This run uses the ASAP7 PDK with modified .lib files. The gates' delay, capacitance and power values were changed, so the results differ from those of the original ASAP7. The other PDK files (.lef, .gds, wire RC) are unchanged.

--- src/rtl/strobe_period_checker_sat_counter.sv ---
// Saturating up-counter; used as the err pulse counter of strobe_period_checker.
module sat_counter #(
   parameter int W = 8
) (
   input  logic         clk,
   input  logic         rst_n,
   input  logic         inc,
   output logic [W-1:0] count
);

   logic [W-1:0] count_q, count_d;

   always_comb begin
      count_d = count_q;
      if (inc && (count_q != '1)) count_d = count_q + 1'b1;
   end

   always_ff @(posedge clk or negedge rst_n) begin
      if (!rst_n) count_q <= '0;
      else        count_q <= count_d;
   end

   assign count = count_q;

endmodule

--- config.mk ---
export PLATFORM = asap7
export DESIGN_NAME = sat_counter
export DESIGN_NICKNAME = d
export VERILOG_FILES = /design/src/rtl/strobe_period_checker_sat_counter.sv
export SDC_FILE = /design/constraint.sdc
export NUM_CORES = 1
export LEC_CHECK = 0
export ABC_AREA = 0
export BC_NLDM_LIB_FILES = /design/modified/asap7sc7p5t_AO_RVT_FF_nldm_211120.lib /design/modified/asap7sc7p5t_INVBUF_RVT_FF_nldm_220122.lib /design/modified/asap7sc7p5t_OA_RVT_FF_nldm_211120.lib /design/modified/asap7sc7p5t_SIMPLE_RVT_FF_nldm_211120.lib /design/modified/asap7sc7p5t_SEQ_RVT_FF_nldm_220123.lib
export BUFFER_PORTS_ARGS = -buffer_cell BUFx3_ASAP7_75t_R
export CAP_MARGIN = 10
export CORE_AREA = 1 1 5.1 5.3
export CORNER = BC
export CTS_BUF_LIST = BUFx4_ASAP7_75t_R
export CTS_CLUSTER_SIZE = 16
export DETAILED_ROUTE_END_ITERATION = 8
export DIE_AREA = 0 0 6.1 6.3
export PLACE_DENSITY = 0.69
export SLEW_MARGIN = 20
export SYNTH_ARGS = -nofsm -noshare
export SYNTH_HDL_FRONTEND = slang
export SYNTH_SLANG_ARGS = --single-unit
--- constraint.sdc ---
# times in ps, capacitances in fF
create_clock -name clk -period 270 [get_ports clk]
set_input_delay 81 -clock clk [delete_from_list [all_inputs] [get_ports clk]]
set_output_delay 81 -clock clk [all_outputs]
set_load 3 [all_outputs]
--- asap7_excerpts/config.mk ---
# From asap7/config.mk (excerpt)
# The design's config.mk overrides what is set with ?=.
export DONT_USE_CELLS          = *x1p*_ASAP7* *xp*_ASAP7*
export DONT_USE_CELLS          += SDF* ICG*
export IO_PLACER_H             ?= M4
export IO_PLACER_V             ?= M5
export MIN_ROUTING_LAYER       ?= M2
export MIN_CLK_ROUTING_LAYER   ?= M4
export MAX_ROUTING_LAYER       ?= M7
--- asap7_excerpts/tech.lef ---
# From asap7/lef/asap7_tech_1x_201209.lef (excerpt)
LAYER M2
  TYPE ROUTING ;
  DIRECTION HORIZONTAL ;
  WIDTH 0.018 ;
  PITCH 0.045 0.036 ;
END M2
LAYER M3
  TYPE ROUTING ;
  DIRECTION VERTICAL ;
  PITCH 0.036 ;
  WIDTH 0.018 ;
END M3
LAYER M4
  TYPE ROUTING ;
  DIRECTION HORIZONTAL ;
  PITCH 0.048 ;
  WIDTH 0.024 ;
END M4
LAYER M5
  TYPE ROUTING ;
  DIRECTION VERTICAL ;
  PITCH 0.048 ;
  WIDTH 0.024 ;
END M5
LAYER M6
  TYPE ROUTING ;
  DIRECTION HORIZONTAL ;
  PITCH 0.064 ;
  WIDTH 0.032 ;
END M6
LAYER M7
  TYPE ROUTING ;
  DIRECTION VERTICAL ;
  PITCH 0.064 ;
  WIDTH 0.032 ;
  TYPE ROUTING ;
  DIRECTION VERTICAL ;
END M7
# From asap7/lef/asap7sc7p5t_28_R_1x_220121a.lef (excerpt)
SITE asap7sc7p5t
  CLASS CORE ;
  SIZE 0.054 BY 0.270 ;
END asap7sc7p5t
--- asap7_excerpts/setRC.tcl ---
# From asap7/setRC.tcl (excerpt)
# Resistance in kohm and capacitance in fF, per um of wire. Final timing uses extracted values instead.
set_layer_rc -layer M2 -resistance 4.62311E-02 -capacitance 1.84542E-01
set_layer_rc -layer M3 -resistance 3.63251E-02 -capacitance 1.53955E-01
set_layer_rc -layer M4 -resistance 2.03083E-02 -capacitance 1.89434E-01
set_layer_rc -layer M5 -resistance 1.93005E-02 -capacitance 1.71593E-01
set_layer_rc -layer M6 -resistance 1.18619E-02 -capacitance 1.76146E-01
set_layer_rc -layer M7 -resistance 1.25311E-02 -capacitance 1.47030E-01
set_wire_rc -signal -resistance 3.23151E-02 -capacitance 1.73323E-01
set_wire_rc -clock -resistance 5.13971E-02 -capacitance 1.44549E-01
--- asap7_excerpts/modified/cells.lib ---
/* modified .lib (not the original values) */
/* Excerpt of the modified library that the flow read. Cells: for some kinds of gate, the type with
   the most instances after synthesis. It also covers part of the worst setup path after synthesis.
   Delay tables are given for some arcs of that path, cut to the rows and columns near its slews and
   loads. The other tables are samples, cut to their first index points. Units and nominal
   conditions, the same in each file, are given once. Everything else is left out. */
/* /design/modified/asap7sc7p5t_INVBUF_RVT_FF_nldm_220122.lib (modified) */
library (asap7sc7p5t_INVBUF_RVT_FF_nldm_211120) {
  delay_model : table_lookup;
  capacitive_load_unit (1,ff);
  leakage_power_unit : "1pW";
  time_unit : "1ps";
  voltage_unit : "1V";
  nom_voltage : 0.77;
  lu_table_template (delay_template_7x7_x1) {
    variable_1 : input_net_transition;
    variable_2 : total_output_net_capacitance;
  }
  power_lut_template (power_template_7x7_x1) {
    variable_1 : input_transition_time;
    variable_2 : total_output_net_capacitance;
  }
  cell (INVx1_ASAP7_75t_R) {
    area : 0.04374;
    leakage_power () {
      value : 24.136;
    }
    pin (Y) {
      direction : output;
      function : "!A";
      max_capacitance : 46.08;
      timing () {
        related_pin : "A";
        timing_sense : negative_unate;
        timing_type : combinational;
        cell_rise (delay_template_7x7_x1) {
          index_1 ("5, 10");
          index_2 ("0.72, 1.44");
          values ( \
            "5.97175, 8.24243", \
            "7.67116, 10.176" \
          );
        }
      }
      internal_power () {
        related_pin : "A";
        rise_power (power_template_7x7_x1) {
          index_1 ("5, 10, 20");
          index_2 ("0.72, 1.44, 2.88");
          values ( \
            "0.221682, 0.228312, 0.233752", \
            "0.213442, 0.217432, 0.22147", \
            "0.21632, 0.217879, 0.21918" \
          );
        }
      }
    }
    pin (A) {
      direction : input;
      capacitance : 0.629019;
    }
  }
}
/* /design/modified/asap7sc7p5t_OA_RVT_FF_nldm_211120.lib (modified) */
library (asap7sc7p5t_OA_RVT_FF_nldm_211120) {
  lu_table_template (delay_template_7x7_x1) {
    variable_1 : input_net_transition;
    variable_2 : total_output_net_capacitance;
  }
  cell (OAI21x1_ASAP7_75t_R) {
    area : 0.11664;
    leakage_power () {
      value : 64.1022;
    }
    pin (Y) {
      direction : output;
      function : "(!A1 * !A2) + (!B)";
      max_capacitance : 46.08;
      timing () {
        related_pin : "A1";
        timing_sense : negative_unate;
        timing_type : combinational;
        cell_rise (delay_template_7x7_x1) {
          index_1 ("5, 10, 20");
          index_2 ("0.72, 1.44");
          values ( \
            "9.53012, 11.925", \
            "11.4119, 13.7692", \
            "14.5524, 17.4681" \
          );
        }
      }
    }
    pin (A1) {
      direction : input;
      capacitance : 1.32595;
    }
    pin (A2) {
      direction : input;
      capacitance : 1.15444;
    }
    pin (B) {
      direction : input;
      capacitance : 1.47541;
    }
  }
}
/* /design/modified/asap7sc7p5t_SIMPLE_RVT_FF_nldm_211120.lib (modified) */
library (asap7sc7p5t_SIMPLE_RVT_FF_nldm_250407) {
  lu_table_template (delay_template_7x7) {
    variable_1 : input_net_transition;
    variable_2 : total_output_net_capacitance;
  }
  power_lut_template (power_template_7x7) {
    variable_1 : input_transition_time;
    variable_2 : total_output_net_capacitance;
  }
  cell (AND2x4_ASAP7_75t_R) {
    area : 0.1458;
    cell_leakage_power : 129.776;
    leakage_power () {
      value : 129.776;
    }
    pin (Y) {
      direction : output;
      function : "(A * B)";
      max_capacitance : 184.32;
      timing () {
        related_pin : "B";
        timing_sense : positive_unate;
        timing_type : combinational;
        cell_rise (delay_template_7x7) {
          index_1 ("10, 20");
          index_2 ("2.88, 5.76");
          values ( \
            "26.3607, 30.5973", \
            "30.7436, 35.0052" \
          );
        }
      }
    }
    pin (A) {
      direction : input;
      capacitance : 0.925198;
    }
    pin (B) {
      direction : input;
      capacitance : 0.891586;
    }
  }
  cell (NAND2x2_ASAP7_75t_R) {
    area : 0.1458;
    cell_leakage_power : 86.1677;
    leakage_power () {
      value : 86.1677;
    }
    pin (Y) {
      direction : output;
      function : "(!A) + (!B)";
      max_capacitance : 92.16;
      timing () {
        related_pin : "A";
        timing_sense : negative_unate;
        timing_type : combinational;
        cell_rise (delay_template_7x7) {
          index_1 ("5, 10");
          index_2 ("1.44, 2.88, 5.76");
          values ( \
            "12.4776, 15.7462, 22.0908", \
            "15.1448, 18.4332, 24.8182" \
          );
        }
      }
    }
    pin (A) {
      direction : input;
      capacitance : 1.63729;
    }
    pin (B) {
      direction : input;
      capacitance : 1.73297;
    }
  }
  cell (NOR2x2_ASAP7_75t_R) {
    area : 0.1458;
    cell_leakage_power : 103.676;
    leakage_power () {
      value : 103.676;
    }
    pin (Y) {
      direction : output;
      function : "(!A * !B)";
      max_capacitance : 92.16;
      timing () {
        related_pin : "A";
        timing_sense : negative_unate;
        timing_type : combinational;
        cell_rise (delay_template_7x7) {
          index_1 ("10, 20");
          index_2 ("1.44, 2.88, 5.76");
          values ( \
            "10.1197, 12.6338, 17.4065", \
            "12.075, 15.0823, 20.3791" \
          );
        }
      }
    }
    pin (A) {
      direction : input;
      capacitance : 2.04506;
    }
    pin (B) {
      direction : input;
      capacitance : 2.15978;
    }
  }
  cell (OR3x2_ASAP7_75t_R) {
    area : 0.10206;
    pin (Y) {
      direction : output;
      function : "(A) + (B) + (C)";
      max_capacitance : 92.16;
      timing () {
        related_pin : "B";
        timing_sense : positive_unate;
        timing_type : combinational;
        cell_rise (delay_template_7x7) {
          index_1 ("20, 40");
          index_2 ("1.44, 2.88");
          values ( \
            "17.0161, 19.3757", \
            "20.6835, 23.0841" \
          );
        }
      }
    }
    pin (A) {
      direction : input;
      capacitance : 0.674208;
    }
    pin (B) {
      direction : input;
      capacitance : 0.631528;
    }
    pin (C) {
      direction : input;
      capacitance : 0.66271;
    }
  }
  cell (OR4x2_ASAP7_75t_R) {
    area : 0.11664;
    cell_leakage_power : 82.5097;
    leakage_power () {
      value : 82.5097;
    }
    pin (Y) {
      direction : output;
      function : "(A) + (B) + (C) + (D)";
      max_capacitance : 92.16;
      timing () {
        related_pin : "B";
        timing_sense : positive_unate;
        timing_type : combinational;
        cell_fall (delay_template_7x7) {
          index_1 ("20, 40, 80");
          index_2 ("2.88, 5.76");
          values ( \
            "38.0242, 43.5313", \
            "42.6926, 48.1857", \
            "50.2741, 55.9523" \
          );
        }
      }
      internal_power () {
        related_pin : "D";
        rise_power (power_template_7x7) {
          index_1 ("5, 10, 20");
          index_2 ("1.44, 2.88, 5.76");
          values ( \
            "0.697799, 0.723295, 0.750394", \
            "0.696017, 0.720469, 0.748805", \
            "0.689476, 0.704239, 0.72162" \
          );
        }
      }
    }
    pin (A) {
      direction : input;
      capacitance : 0.676662;
    }
    pin (B) {
      direction : input;
      capacitance : 0.632389;
    }
    pin (C) {
      direction : input;
      capacitance : 0.630033;
    }
    pin (D) {
      direction : input;
      capacitance : 0.648606;
    }
  }
  cell (TIEHIx1_ASAP7_75t_R) {
    area : 0.04374;
    cell_leakage_power : 1.02917;
    leakage_power () {
      value : 1.02917;
    }
    pin (H) {
      direction : output;
      function : "1";
    }
  }
  cell (XNOR2x1_ASAP7_75t_R) {
    area : 0.17496;
    cell_leakage_power : 84.0556;
    leakage_power () {
      value : 84.0556;
    }
    pin (Y) {
      direction : output;
      function : "(A * B) + (!A * !B)";
      max_capacitance : 46.08;
      timing () {
        related_pin : "A";
        timing_sense : non_unate;
        timing_type : combinational;
        cell_rise (delay_template_7x7) {
          index_1 ("5, 10, 20");
          index_2 ("0.72, 1.44, 2.88");
          values ( \
            "7.8582, 9.95794, 13.9928", \
            "9.52044, 11.5806, 15.6122", \
            "12.1451, 14.699, 19.007" \
          );
        }
      }
    }
    pin (A) {
      direction : input;
      capacitance : 1.61397;
    }
    pin (B) {
      direction : input;
      capacitance : 1.63127;
    }
  }
}
/* /design/modified/asap7sc7p5t_SEQ_RVT_FF_nldm_220123.lib (modified) */
library (asap7sc7p5t_SEQ_RVT_FF_nldm_220123) {
  lu_table_template (delay_template_7x7) {
    variable_1 : input_net_transition;
    variable_2 : total_output_net_capacitance;
  }
  power_lut_template (passive_power_template_7x1) {
    variable_1 : input_transition_time;
  }
  cell (DFFASRHQNx1_ASAP7_75t_R) {
    area : 0.37908;
    leakage_power () {
      value : 196.391;
    }
    pin (QN) {
      direction : output;
      function : "IQN";
      max_capacitance : 46.08;
      timing () {
        related_pin : "CLK";
        timing_sense : non_unate;
        timing_type : rising_edge;
        cell_fall (delay_template_7x7) {
          index_1 ("5, 10");
          index_2 ("2.88, 5.76");
          values ( \
            "85.097, 102.63", \
            "87.896, 105.423" \
          );
        }
      }
    }
    pin (CLK) {
      direction : input;
      capacitance : 0.437742;
      internal_power () {
        when : "(!D * !RESETN * !SETN * !QN)";
        rise_power (passive_power_template_7x1) {
          index_1 ("5, 10");
          values ( \
            "0.558615, 0.550532" \
          );
        }
      }
    }
    pin (D) {
      direction : input;
      capacitance : 0.542383;
    }
    pin (RESETN) {
      direction : input;
      capacitance : 0.698531;
    }
    pin (SETN) {
      direction : input;
      capacitance : 1.01308;
    }
    ff (IQN,IQNN) {
      clear : "!SETN";
      clocked_on : "CLK";
      next_state : "!D";
      preset : "!RESETN";
    }
  }
}
The following results are with the modified .lib, not the original.
# Word-level counts from Yosys, hierarchy flattened

Cells that the tools add are included.
Widths: inputs -> output; s select.

Output and inout port bits: 8
Logic and storage cells: 4
Input bits: 3
Bits in registers: 8

Eq/ne operators: 1
$add $sub $neg: 1
Reduce and logical (&&, ||, !) cells: 1

Operators by type and width:

| kind                | count |
|---|---|
| $add 8x1->8 const B | 1 |
| $ne 8x8->1 const B  | 1 |
| $logic_and 1x1->1   | 1 |

# Logic depth before layout (Yosys ltp)

Word-level depth: 2
Gate-level depth with buffers: 4
Mapped depth without buffers: 4

# Worst setup path before layout

No wires, ideal clock.

Kind: register -> register
Start point: reg count_q[2], in the netlist count[2]
End point: reg count_q[4], in the netlist count[4]
Buffers on the path: 0
Data required time: 243.0 ps
Slack: 45.1 ps
Clock period less this slack: 224.9 ps
Setup time: 27.0 ps
Stages on the path, launching flop included: 5
Arrival time: 197.8 ps
Path through: DFFASRHQNx1 > OR4x2 > NOR2x2 > OR3x2 > AND2x4

Word-level cells in the longest chain between the ends: 2
Elaborated cells on any way between the ends: 3

Ends and longest elaborated chain:

| item                                                                | line | source |
|---|---|---|
| start, declared                                                     | 11   | `logic [W-1:0] count_q, count_d;` |
| start signal, assigned                                              | 20   | `else count_q <= count_d;` |
| parallel branches: the longest is 2 deep, another holds $add 8x1->8 | -    |  |

Several ways; the timed one is not identified.
A chain may end at the register's enable or synchronous reset.

# Worst setup path after layout

Start point: reg count_q[5], in the netlist count[5]
End point: out count[5]

RTL lines:

| item          | line | source |
|---|---|---|
| end, declared | 8    | `output logic [W-1:0] count` |

No word-level cell between the ends.

# Cells and area after synthesis, for the excerpt's cell types

Instances and area:

| cell type       | count | area (um^2) |
|---|---|---|
| INVx1           | 9     | 0.394 |
| DFFASRHQNx1     | 8     | 3.033 |
| OR4x2           | 4     | 0.467 |
| XNOR2x1         | 2     | 0.350 |
| AND2x4          | 2     | 0.292 |
| OAI21x1         | 2     | 0.233 |
| OR3x2           | 2     | 0.204 |
| NAND2x2         | 1     | 0.146 |
| NOR2x2          | 1     | 0.146 |
| TIEHIx1         | 1     | 0.044 |
| other types (5) | 7     | 0.744 |
| total           | 39    | 6.051 |

# Worst setup path after synthesis, arc by arc

No wires, ideal clock.

Kind: register -> register
Launch clock arrival: 0.0 ps

Arcs:

| cell type   | timing arc | edges        | slew at the input (ps) | fanout | load (fF) | arc delay (ps) |
|---|---|---|---|---|---|---|
| DFFASRHQNx1 | CLK -> QN  | rise -> fall | 0.0                    | 5      | 3.94      | 88.8 |
| OR4x2       | B -> Y     | fall -> fall | 58.0                   | 3      | 3.73      | 47.8 |
| NOR2x2      | A -> Y     | fall -> rise | 19.8                   | 5      | 4.54      | 18.1 |
| OR3x2       | B -> Y     | rise -> rise | 23.2                   | 2      | 2.51      | 19.4 |
| AND2x4      | B -> Y     | rise -> rise | 12.1                   | 1      | 0.54      | 23.8 |

Arrival time: 197.8 ps
Data required time: 243.0 ps
Slack: 45.1 ps

The following results are with the modified .lib, not the original.
==> metrics.txt <==
Final Util=0.566; IR drop worst, VDD=8.06 mV; TritonCTS clock tree=done; clock root cell=BUFx4; site row count=15; synth top area cells=DFFASRHQNx1 (50%), OR4x2 (7.7%), INVx1 (6.5%), XNOR2x1 (5.8%), AND2x4 (4.8%); vias in the first global route=469; Clock Tree Buf Depth=2; drt pass-1 iters=2; cells after synthesis=39; gr usage total=0.0388; crit-path cells=INVx1, BUFx3; Die ar.=38.4 sq um; Area Growth Syn to Fin=53.5%; status=complete, no violations; hpwl dp=81.3 microns; fraction of layout cells with a size suffix above 1=0.522; post-route clock period utilization=0.983; Tmin final=265 ps; routed vias=459; Congestion Overflow GR=0; Largest delay share family, worst path=flip-flops; mean post-synth cell area=0.155 sq um; Slowest cell on crit path=DFFASRHQNx1; Routed Antenna Nets=0; Mapped Area=6.05 sq um; Synth top area share=0.501; Worst Tran Pin Value=43.0 ps; Arr. time, crit path=184 ps; Fmax=3770 MHz; CP Max Fanout=2; relative slew slack=0.866; Main synth FF type=DFFASRHQNx1; Die Ht=6.30 microns; Post-CTS Hold Fix Bufs=0; Final Max Slew Viols=0; Largest register FFs=8; skew final=1.36 ps; n_diodes=0; WS Path Type=reg -> out; Placeable Area=16.4 sq um; Post-synth top cells=INVx1 (9), DFFASRHQNx1 (8), OR4x2 (4); Num CTS Buffers=3; FFs w/ async S/R, synth=1.00; Clock Latency Late Sink=56 ps; worst path bufs/invs=2; Post-Route Setup TNS=0 ps; final setup violating endpoints=0; io pins=11; worst hold path type=in -> async; Fin. Hold Viols=0; M3 Wirelength=49 microns; Worst-path clk slew=15 ps; Routed M4 length=12 microns; die width=6.10 microns; WL final=107 microns; first-pass GRT wire length=178 microns; slowest stage delay, CP=78 ps; P_leak=0.00382 uW; Port Buffer Count=10; Critical Path RT=189 ps; drc violations=0; Unique masters post-synth=15; gpl congestion=0.457; total number of yosys warnings=1; vias per cell=4.64; depth of the CTS H-tree=1; most common cell in the synthesized netlist=INVx1; top sig layer=M5; Initial DRC Count=1; routed len/inst=1.08 microns; starting density of the core=0.369; #FFs+latches synth=8; CTS sink cnt=8; Final #Nets=74; crit start category=flip-flop; largest net degree at the start of global routing=9; sequential share of the synthesized area=0.501; crit end category=output port; Pwr Density=39200 mW/mm^2; Synth area leader=DFFASRHQNx1; WL M2=40 microns; Max Cap Viol=0
==> worst register-to-register path: cells and delay by family, from the launching register on <==
family,cells,stage delay [ps]
buf+inv,2,53
flops,1,78
simple gates,4,101
==> path summary, 6_finish.rpt <==
path	startpoint	slack, ps	endpoint	cells past startpoint
min in group clk	inc	38	count[0]	2
setup / recovery	count[5]	5	count[5]	2
max in group asynchronous	rst_n	248	count[0]	1
hold reg to reg	count[5]	74	count[5]	2
hold / removal	rst_n	6	count[4]	1
setup reg to reg	count[5]	17	count[2]	6
==> power by group <==
| part | internal (uW) | switching [uW] |
|---|---|---|
| combinational | 119 | 70.9 |
| sequential | 121 | 11.5 |
| clock | 29.1 | 12.7 |
| total | 269 | 95.1 |
==> through the flow <==
step                std cells  cell area, sq um  hold slack, ps  setup slack, ps  total power (uW)
floorplan                  46              6.36            50.2             45.1               248
global placement           87              8.19            73.4             38.1               290
detailed placement         87              8.19            73.8             35.7               292
CTS                        97              9.11            6.34             1.08               356
global route               99              9.29            6.68           -0.161               373
finish                     99              9.29            5.82             4.72               364
==> per-layer routing <==
layer	vias up	track usage
M7	-	0
M6	0	0
M5	0	0.0283
M4	7	0.0206
M3	27	0.0667
M2	250	0.0778
M1	175	-
==> placed cells by master, fill, tap and decap left out, types with 2 or more instances in the layout <==
cell	n
BUFx3	20
INVx1	9
DFFASRHQNx1	8
TIEHIx1	8
OR4x2	4
BUFx4	3
OAI21x1	2
OR3x2	2
AND2x4	2
OR3x1	2
XNOR2x1	2
OA21x2	2
==> cell families (layout without fill, tap and decap cells) <==
logic type | Yosys count | after routing | synth area share
AO/OA/AOI/OAI | 4 | 4 | 0.0723
XOR/XNOR | 3 | 3 | 0.0843
buffers and inverters | 9 | 32 | 0.0651
flip-flops | 8 | 8 | 0.501
other | 1 | 8 | 0.00723
AND/OR/NAND/NOR | 14 | 14 | 0.270
==> repair_timing <==
item,in CTS,in global routing
endpoints found under the hold margin,0,0
setup buffers,7,2
endpoints found under the setup margin,7,2
resized for setup,0,0
==> final cells by class <==
cell class | count | area (sq um)
sequential | 8 | 3.03
fill | 93 | 7.12
clock buffer | 3 | 0.306
tie | 8 | 0.350
tap | 30 | 0.875
timing repair buffer | 20 | 1.75
inverter | 9 | 0.394
multi-input combinational | 21 | 2.58
Note: power is estimated with default switching activity, not from simulation.
